<file path="config.mk">
export PLATFORM = ihp-sg13g2
export DESIGN_NAME = crc16_link_arbiter_flat
export DESIGN_NICKNAME = d
export VERILOG_FILES = /design/src/rtl/crc16_link_arbiter_if.sv /design/src/rtl/crc16_link_arbiter.sv /design/src/flat_wrapper.sv
export SDC_FILE = /design/constraint.sdc
export NUM_CORES = 1
export LEC_CHECK = 0
export BUFFER_PORTS_ARGS = -buffer_cell sg13g2_buf_2
export CORE_AREA = 20 20 211 167
export DETAILED_ROUTE_END_ITERATION = 8
export DIE_AREA = 0 0 231 187
export MAX_ROUTING_LAYER = Metal4
export PLACE_DENSITY_LB_ADDON = 0.12
export SKIP_CTS_REPAIR_TIMING = 1
export SLEW_MARGIN = 20
export SYNTH_ARGS = -nofsm -noshare
export SYNTH_HDL_FRONTEND = slang
export SYNTH_SLANG_ARGS = --single-unit
export TNS_END_PERCENT = 100
</file>
<file path="constraint.sdc">
create_clock -name clk_i -period 2.4 [get_ports clk_i]
set_clock_uncertainty 0.15 [all_clocks]
set_input_delay 0.48 -clock clk_i [delete_from_list [all_inputs] [get_ports clk_i]]
set_output_delay 0.48 -clock clk_i [all_outputs]
set_load 0.005 [all_outputs]
</file>
<file path="src/rtl/crc16_link_arbiter_if.sv">
// Requester-side bundle of the CRC-16 link arbiter:
// strobe, requests, messages and the serial link outputs.
interface crc16_link_arbiter_if #(
   parameter int N_REQ = 4,
   parameter int MSG_W = 64
);
   logic                   en_i;
   logic [N_REQ-1:0]       req_i;
   logic [N_REQ*MSG_W-1:0] msg_flat_i;
   logic [N_REQ-1:0]       grant_o;
   logic [N_REQ-1:0]       done_o;
   logic                   busy_o;
   logic                   ser_out_o;
   logic                   ser_valid_o;

   modport master (
      output en_i, req_i, msg_flat_i,
      input  grant_o, done_o, busy_o,
      input  ser_out_o, ser_valid_o
   );

   modport slave (
      input  en_i, req_i, msg_flat_i,
      output grant_o, done_o, busy_o,
      output ser_out_o, ser_valid_o
   );
endinterface

</file>
<file path="src/rtl/crc16_link_arbiter.sv">
// Round-robin owner of one bit-serial CRC-16 link: message LSB first,
// then the complemented CRC-16 (poly 0x8005) remainder MSB first.
module crc16_link_arbiter #(
   parameter int N_REQ = 4,
   parameter int MSG_W = 64
) (
   input  logic                  clk_i,
   input  logic                  rst_i,
   crc16_link_arbiter_if.slave   link
);
   localparam int LW = (N_REQ > 1) ? $clog2(N_REQ) : 1;
   localparam int CW = $clog2(MSG_W);
   localparam logic [15:0] POLY = 16'h8005;

   typedef enum logic [1:0] {
      IDLE,
      BODY,
      REM,
      GAP
   } state_e;

   state_e           state_q;
   logic [MSG_W-1:0] msg_q;
   logic [15:0]      crc_q;
   logic [15:0]      rem_q;
   logic [CW-1:0]    cnt_q;
   logic [LW-1:0]    last_q;
   logic [N_REQ-1:0] grant_q;
   logic [N_REQ-1:0] done_q;
   logic             ser_out_q;
   logic             ser_valid_q;

   logic [LW-1:0]    win;
   logic             hit;
   int               idx;
   logic [MSG_W-1:0] msg_sel;
   logic [CW-1:0]    cnt_inc;
   logic             fb;
   logic [15:0]      crc_d;

   // Scan far-to-near so the nearest set request after last_q wins.
   always_comb begin
      win = last_q;
      hit = 1'b0;
      idx = 0;
      for (int k = N_REQ; k >= 1; k--) begin
         idx = (int'(last_q) + k) % N_REQ;
         if (link.req_i[idx[LW-1:0]]) begin
            win = idx[LW-1:0];
            hit = 1'b1;
         end
      end
   end

   assign msg_sel = link.msg_flat_i[int'(win)*MSG_W +: MSG_W];
   assign cnt_inc = cnt_q + CW'(1);
   assign fb      = crc_q[15] ^ msg_q[cnt_q];
   assign crc_d   = {crc_q[14:0], 1'b0} ^ (fb ? POLY : 16'h0000);

   always_ff @(posedge clk_i) begin
      if (rst_i) begin
         state_q     <= IDLE;
         msg_q       <= '0;
         crc_q       <= 16'hFFFF;
         rem_q       <= '0;
         cnt_q       <= '0;
         last_q      <= LW'(N_REQ - 1);
         grant_q     <= '0;
         done_q      <= '0;
         ser_out_q   <= 1'b0;
         ser_valid_q <= 1'b0;
      end else begin
         done_q <= '0;
         if (link.en_i) begin
            unique case (state_q)
               IDLE: begin
                  if (hit) begin
                     msg_q       <= msg_sel;
                     grant_q     <= N_REQ'(1) << win;
                     last_q      <= win;
                     crc_q       <= 16'hFFFF;
                     cnt_q       <= '0;
                     ser_out_q   <= msg_sel[0];
                     ser_valid_q <= 1'b1;
                     state_q     <= BODY;
                  end
               end
               BODY: begin
                  crc_q <= crc_d;
                  if (cnt_q == CW'(MSG_W - 1)) begin
                     rem_q     <= ~crc_d;
                     ser_out_q <= ~crc_d[15];
                     cnt_q     <= '0;
                     state_q   <= REM;
                  end else begin
                     cnt_q     <= cnt_inc;
                     ser_out_q <= msg_q[cnt_inc];
                  end
               end
               REM: begin
                  rem_q     <= {rem_q[14:0], 1'b0};
                  ser_out_q <= rem_q[14];
                  cnt_q     <= cnt_inc;
                  if (cnt_q == CW'(15)) begin
                     ser_out_q   <= 1'b0;
                     ser_valid_q <= 1'b0;
                     state_q     <= GAP;
                  end
               end
               GAP: begin
                  done_q  <= grant_q;
                  grant_q <= '0;
                  state_q <= IDLE;
               end
               default: state_q <= IDLE;
            endcase
         end
      end
   end

   assign link.grant_o     = grant_q;
   assign link.done_o      = done_q;
   assign link.busy_o      = (state_q != IDLE);
   assign link.ser_out_o   = ser_out_q;
   assign link.ser_valid_o = ser_valid_q;
endmodule

</file>
<file path="src/flat_wrapper.sv">
// flat-port wrapper written by rule: the top's interface ports become plain ports
module crc16_link_arbiter_flat 
#(
   parameter int N_REQ = 4,
   parameter int MSG_W = 64
)
  (clk_i, rst_i, link_en_i, link_req_i, link_msg_flat_i, link_grant_o, link_done_o, link_busy_o, link_ser_out_o, link_ser_valid_o);
  crc16_link_arbiter_if #(.N_REQ(N_REQ), .MSG_W(MSG_W)) link_i ();
  input  logic clk_i;
  input  logic rst_i;
  input wire logic [$bits(link_i.en_i)-1:0] link_en_i;
  input wire logic [$bits(link_i.req_i)-1:0] link_req_i;
  input wire logic [$bits(link_i.msg_flat_i)-1:0] link_msg_flat_i;
  output wire logic [$bits(link_i.grant_o)-1:0] link_grant_o;
  output wire logic [$bits(link_i.done_o)-1:0] link_done_o;
  output wire logic [$bits(link_i.busy_o)-1:0] link_busy_o;
  output wire logic [$bits(link_i.ser_out_o)-1:0] link_ser_out_o;
  output wire logic [$bits(link_i.ser_valid_o)-1:0] link_ser_valid_o;
  assign link_i.en_i = link_en_i;
  assign link_i.req_i = link_req_i;
  assign link_i.msg_flat_i = link_msg_flat_i;
  assign link_grant_o = link_i.grant_o;
  assign link_done_o = link_i.done_o;
  assign link_busy_o = link_i.busy_o;
  assign link_ser_out_o = link_i.ser_out_o;
  assign link_ser_valid_o = link_i.ser_valid_o;
  crc16_link_arbiter #(.N_REQ(N_REQ), .MSG_W(MSG_W)) u_core (.clk_i(clk_i), .rst_i(rst_i), .link(link_i));
endmodule
</file>
==> results.sh, run 1 <==
export IMPL_num_vias=7622
export IMPL_drive_gt1_share_pct=26.3
export IMPL_cp_max_fo=8
export IMPL_end_kind="flip-flop"
export IMPL_place_gp_congestion=0.817
export IMPL_clk_latency_ns=0.36
export IMPL_netlist_area_mm2=0.0145
export IMPL_cts_made_buffers=49
export IMPL_cp_data_arrival_time_ns=2.26
export IMPL_rsz0062_at_grt="false"
export IMPL_ctsRootBufferMaster="buf_8"
export IMPL_tightest_slew_ns=0.494
export IMPL_p_leak_nw=622
export IMPL_finalNetCount=1603
export IMPL_core_area_mm2=0.0274
export IMPL_die_y_um=187
export IMPL_cts_max_level=5
export IMPL_cts_num_sinks=115
export IMPL_grt_max_degree=17
export IMPL_final_hold_viol_count=0
export IMPL_drt_initial_drc_count=379
export IMPL_clk_path_buf_depth=3
export IMPL_peakVddDrop_mv=4.85
export IMPL_ys_warn_count=1
export IMPL_cp_slowest_cell="dfrbpq_1"
export IMPL_seq_area_frac_synth_pct=38.7
export IMPL_synth_top_area_cell="dfrbpq_1"
export IMPL_synthesis_instances=873
export IMPL_cts_tree="built"
export IMPL_synthTopCellsByArea="dfrbpq_1 (39%), mux4_1 (19%), nand2_1 (7.8%)"
export IMPL_track_usage_pct=15.4
export IMPL_cp_required_ns=2.47
export IMPL_overflow=0
export IMPL_yosysMostFrequentCell="nand2_1"
export IMPL_violations="max-fanout violations"
export IMPL_period_share_pct=91.2
export IMPL_dieArea_mm2=0.0432
export IMPL_dp_hpwl_um=29900
export IMPL_critPathTopFamily="simple AND/OR/NAND/NOR gates"
export IMPL_path_clk_slew_ns=0.02
export IMPL_drt_wl_total_um=36300
export IMPL_die_w_um=231
export IMPL_worstPathCellList="buf_4 > buf_1 > and3_2 > nand2_1 > nor2_1 > nand2_1 > a21o_1 > buf_1 > inv_1 > o21ai_1 > a221oi_1"
export IMPL_critPathKind="flip-flop to flip-flop"
export IMPL_routedWlPerCell_um=26.8
export IMPL_io_buffer_count=273
export IMPL_drv_fanout=1
export IMPL_cap_violations=0
export IMPL_outcome="finished with violations"
export IMPL_hold_path_class="flip-flop to flip-flop"
export IMPL_critPathBufInv=4
export IMPL_io_pins=274
export IMPL_finalSetupTns_ns=0
export IMPL_grt_first_pass_wirelength_um=55100
export IMPL_ys_ff_latch=115
export IMPL_syn_avg_cell_area_um2=16.7
export IMPL_nWellTaps=0
export IMPL_antenna_found_initial=0
export IMPL_min_period_ns=2.19
export IMPL_crit_path_start_kind="flip-flop"
export IMPL_ys_top_cells_by_count="nand2_1 (157), a21oi_1 (119), dfrbpq_1 (115)"
export IMPL_setup_viol=0
export IMPL_report_final_slew_viol_count=0
export IMPL_detail_route_antenna_nets=0
export IMPL_vias_per_cell=5.64
export IMPL_fill_cells=1318
export IMPL_route_detailed_drc=0
export IMPL_synth_top_area_share_pct=38.7
export IMPL_p_per_area_mw_per_mm2=333
export IMPL_syn2layout_area_growth_pct=33.9
export IMPL_grt_pass1_vias=8256
export IMPL_max_freq_mhz=457
export IMPL_n_antenna_cell=0
export IMPL_slew_headroom_pct=80.3
export IMPL_drt_pass1_iter_count=4
export IMPL_start_util_pct=53.1
export IMPL_synth_main_ff_cell="dfrbpq_1"
export IMPL_multi_input_comb_area_mm2=0.00796
export IMPL_seq_area_mm2=0.00563
export IMPL_max_stage_delay_ns=0.31
export IMPL_ys_types=39
export IMPL_timing_hold_ws_ns=0.137
export IMPL_rows=38
-- path summary, 6_finish.rpt --
kind	startpoint	endpoint	slack, ns	cells past startpoint
worst max-delay path	u_core.cnt_q[1]	u_core.rem_q[2]	0.21	11
worst min-delay path	u_core.link.grant_o[2]	u_core.link.done_o[2]	0.14	1
worst max register to register	u_core.cnt_q[1]	u_core.rem_q[2]	0.21	11
worst min register to register	u_core.link.grant_o[2]	u_core.link.done_o[2]	0.14	1
-- flip-flops by register name, indices dropped and copies added, names as in the netlist --
| signal | cells |
|---|---|
| u_core.msg_q | 64 |
| u_core.state_q | 2 |
| u_core.link.done_o | 4 |
| u_core.link.grant_o | 4 |
| u_core.rem_q | 15 |
| u_core.crc_q | 16 |
| u_core.link.ser_out_o | 1 |
| u_core.cnt_q | 6 |
| u_core.link.ser_valid_o | 1 |
| u_core.last_q | 2 |
-- power by group --
part	total [W]	switching, W	internal, W
Combinational	0.000955	0.000398	0.000557
Clock	0.00277	0.000782	0.00199
Sequential	0.00275	0.0000575	0.00269
Total	0.00648	0.00124	0.00524
-- cells in the final DEF (no fill, tap or decap), drive strengths merged --
master | synthesis | layout
inv | 15 | 28
nand3b | 2 | 2
tiehi | 1 | 115
xnor2 | 4 | 4
nand2b | 16 | 16
and3 | 5 | 5
a22oi | 20 | 20
nor3 | 6 | 6
a21o | 4 | 4
dfrbpq | 115 | 115
a221oi | 8 | 8
o21ai | 55 | 55
nand3 | 15 | 15
xor2 | 2 | 2
or2 | 4 | 4
nor2b | 16 | 16
nor4 | 1 | 1
nand4 | 4 | 4
mux4 | 73 | 73
buf | 84 | 435
and4 | 1 | 1
nor2 | 106 | 106
a21oi | 119 | 119
and2 | 19 | 19
mux2 | 15 | 15
or3 | 3 | 3
nand2 | 158 | 158
or4 | 2 | 2
-- logic make-up (layout without fill, tap and decap cells) --
group,after synthesis,count (layout),synth area share [%]
mux,88,88,21.0
buf+inv,99,463,6.50
other cells,1,115,0.0499
xor+xnor,6,6,0.599
simple gates,358,358,19.6
flops,115,115,38.7
compound gates,206,206,13.5
-- final cells by class --
type                            count  share of cell area [%]
Multi-Input combinational cell    658                    40.9
Timing Repair Buffer              386                    17.4
Sequential cell                   115                    28.9
Tie cell                          115                    4.29
Inverter                           15                   0.494
Clock buffer                       49                    7.72
Clock inverter                     13                   0.363
-- through the flow --
step	setup slack [ns]	instances	util, %	cell area [µm²]	total power, W
floorplan	0.524	987	-	15400	0.00341
global placement	0.314	1288	65.4	17900	0.00370
detailed placement	0.115	1289	65.4	17900	0.00372
CTS	0.224	1351	71.2	19500	0.00649
global route	0.0561	1351	71.2	19500	0.00668
finish	0.211	1351	71.2	19500	0.00648
-- metal layers --
metal,global-route usage (%),routed length (µm)
Metal5,-,0
Metal2,25.0,17300
Metal3,19.7,18200
Metal4,0.0420,807
No activity file was read; power rests on OpenSTA's default activity.
==> run 2, diff against run 1 <==
CORE_AREA = 20 20 209 165   (was 20 20 211 167)
DIE_AREA = 0 0 229 185   (was 0 0 231 187)
clock period = 2.8 ns   (was 2.4 ns; I/O delays follow)
==> run 2 against run 1 <==
Net effect: the run still ends with max-fanout violations unresolved; global-route usage increased by 0.35 points; clock power decreased by 14%; hold slack improved by 0.0017 ns; via count about the same; design area decreased by 0.47%; wire length increased by 0.58%; sequential cell count unchanged; highest routed layer unchanged.
==> results.sh, run 2 (synthesized netlist as in run 1, its figures left out) <==
export IMPL_largest_register_ff_count=64
export IMPL_min_period_ns=2.33
export IMPL_metal3_usage_pct=20.6
export IMPL_critPathKind="flip-flop to flip-flop"
export IMPL_min_from="u_core.link.grant_o[2]"
export IMPL_top_register="u_core.msg_q"
export IMPL_end_kind="flip-flop"
export IMPL_p_per_area_mw_per_mm2=286
export IMPL_io_pins=274
export IMPL_die_y_um=185
export IMPL_routedWlPerCell_um=27.2
export IMPL_final_area_mm2=0.0194
export IMPL_timing_hold_ws_ns=0.138
export IMPL_syn2layout_area_growth_pct=33.3
export IMPL_track_usage_pct=15.7
export IMPL_critPathBufInv=2
export IMPL_die_w_um=229
export IMPL_rows=37
export IMPL_place_gp_congestion=0.812
export IMPL_setup_viol=0
export IMPL_nWellTaps=0
export IMPL_clk_path_buf_depth=3
export IMPL_drt_initial_drc_count=367
export IMPL_drt_pass1_iter_count=5
export IMPL_tightest_slew_ns=0.546
export IMPL_route_detailed_drc=0
export IMPL_startpoint="u_core.cnt_q[1]"
export IMPL_slew_headroom_pct=78.2
export IMPL_cts_tree="built"
export IMPL_dp_hpwl_um=30200
export IMPL_core_area_mm2=0.0264
export IMPL_grt_first_pass_wirelength_um=55600
export IMPL_max_stage_delay_ns=0.36
export IMPL_r2r_start="u_core.cnt_q[1]"
export IMPL_use_metal2_pct=25.0
export IMPL_overflow=0
export IMPL_cts_made_buffers=49
export IMPL_ctsRootBufferMaster="buf_8"
export IMPL_final_util_pct=73.5
export IMPL_hold_path_class="flip-flop to flip-flop"
export IMPL_layout_common_cells="buf_2 (283), nand2_1 (157), a21oi_1 (119)"
export IMPL_grt_use_metal4_pct=0.115
export IMPL_violations="max-fanout violations"
export IMPL_cp_max_fo=8
export IMPL_path_clk_slew_ns=0.02
export IMPL_cts_max_level=5
export IMPL_peakVddDrop_mv=4.82
export IMPL_drive_gt1_share_pct=25.9
export IMPL_io_buffer_count=273
export IMPL_crit_path_start_kind="flip-flop"
export IMPL_final_hold_viol_count=0
export IMPL_worstPathCellList="buf_1 > buf_1 > and2_1 > a21oi_1 > o21ai_1 > a22oi_1 > a221oi_1 > xnor2_1 > xnor2_1 > a221oi_1"
export IMPL_detail_route_antenna_nets=0
export IMPL_cp_slowest_cell="a221oi_1"
export IMPL_p_leak_nw=570
export IMPL_drv_fanout=1
export IMPL_grt_max_degree=17
export IMPL_critPathTopFamily="compound AO/OA/AOI/OAI gates"
export IMPL_num_vias=7623
export IMPL_period_share_pct=83.3
export IMPL_final_common_cell="buf_2"
export IMPL_cap_violations=0
export IMPL_n_antenna_cell=0
export IMPL_cp_required_ns=2.87
export IMPL_start_util_pct=55.1
export IMPL_clk_latency_ns=0.36
export IMPL_rsz0062_at_grt="false"
export IMPL_grt_busiest_layer="Metal2"
export IMPL_grt_pass1_vias=8405
export IMPL_report_final_slew_viol_count=0
export IMPL_placed_cell_area_mm2=0.0178
export IMPL_drt_wl_total_um=36500
export IMPL_cts_num_sinks=115
export IMPL_finalNetCount=1592
export IMPL_antenna_found_initial=0
export IMPL_finalSetupTns_ns=0
export IMPL_vias_per_cell=5.69
export IMPL_outcome="finished with violations"
export IMPL_fill_cells=1222
export IMPL_max_freq_mhz=428
export IMPL_reg_top3="u_core.msg_q: 64 flops, u_core.crc_q: 16 flops, u_core.rem_q: 15 flops"
export IMPL_cp_data_arrival_time_ns=2.41
export IMPL_dieArea_mm2=0.0424
-- run 2: changes by cell type in the layout (fill, tap and decap cells not counted), sizes merged --
cell  previous run  this run
buf            435       424
-- run 2: cell type report --
| class | instances | area (µm²) | area share, % |
|---|---|---|---|
| multi-input cells | 658 | 7960 | 41.0 |
| flip-flops and latches | 115 | 5630 | 29.1 |
| repair buffers | 375 | 3290 | 17.0 |
| clock buffers | 49 | 1500 | 7.76 |
| tie cells | 115 | 835 | 4.31 |
| inverters | 15 | 96.2 | 0.496 |
| clock inverters | 13 | 70.8 | 0.365 |
-- run 2: per-stage QoR --
stage | setup WS (ns) | total power (W) | std cells
global route | 0.324 | 0.00572 | 1340
floorplan | 0.844 | 0.00292 | 987
global placement | 0.532 | 0.00317 | 1278
CTS | 0.542 | 0.00556 | 1340
finish | 0.466 | 0.00555 | 1340
detailed placement | 0.495 | 0.00318 | 1278
-- run 2: per-layer routing --
| metal | vias up | wire [µm] |
|---|---|---|
| Metal5 | - | 0 |
| Metal4 | 0 | 670 |
| Metal3 | 130 | 18100 |
| Metal2 | 3424 | 17700 |
| Metal1 | 4069 | - |
-- run 2: worst paths after layout --
check                          endpoint  slack, ns  depth (start not counted)
setup / recovery        u_core.rem_q[2]       0.47                         10
hold / removal    u_core.link.done_o[2]       0.14                          1
setup reg to reg        u_core.rem_q[2]       0.47                         10
hold reg to reg   u_core.link.done_o[2]       0.14                          1
-- run 2: where the power goes --
group	internal, W	switching, W
registers	0.00231	0.0000514
logic	0.000476	0.000336
clock network	0.00170	0.000674
total	0.00449	0.00106
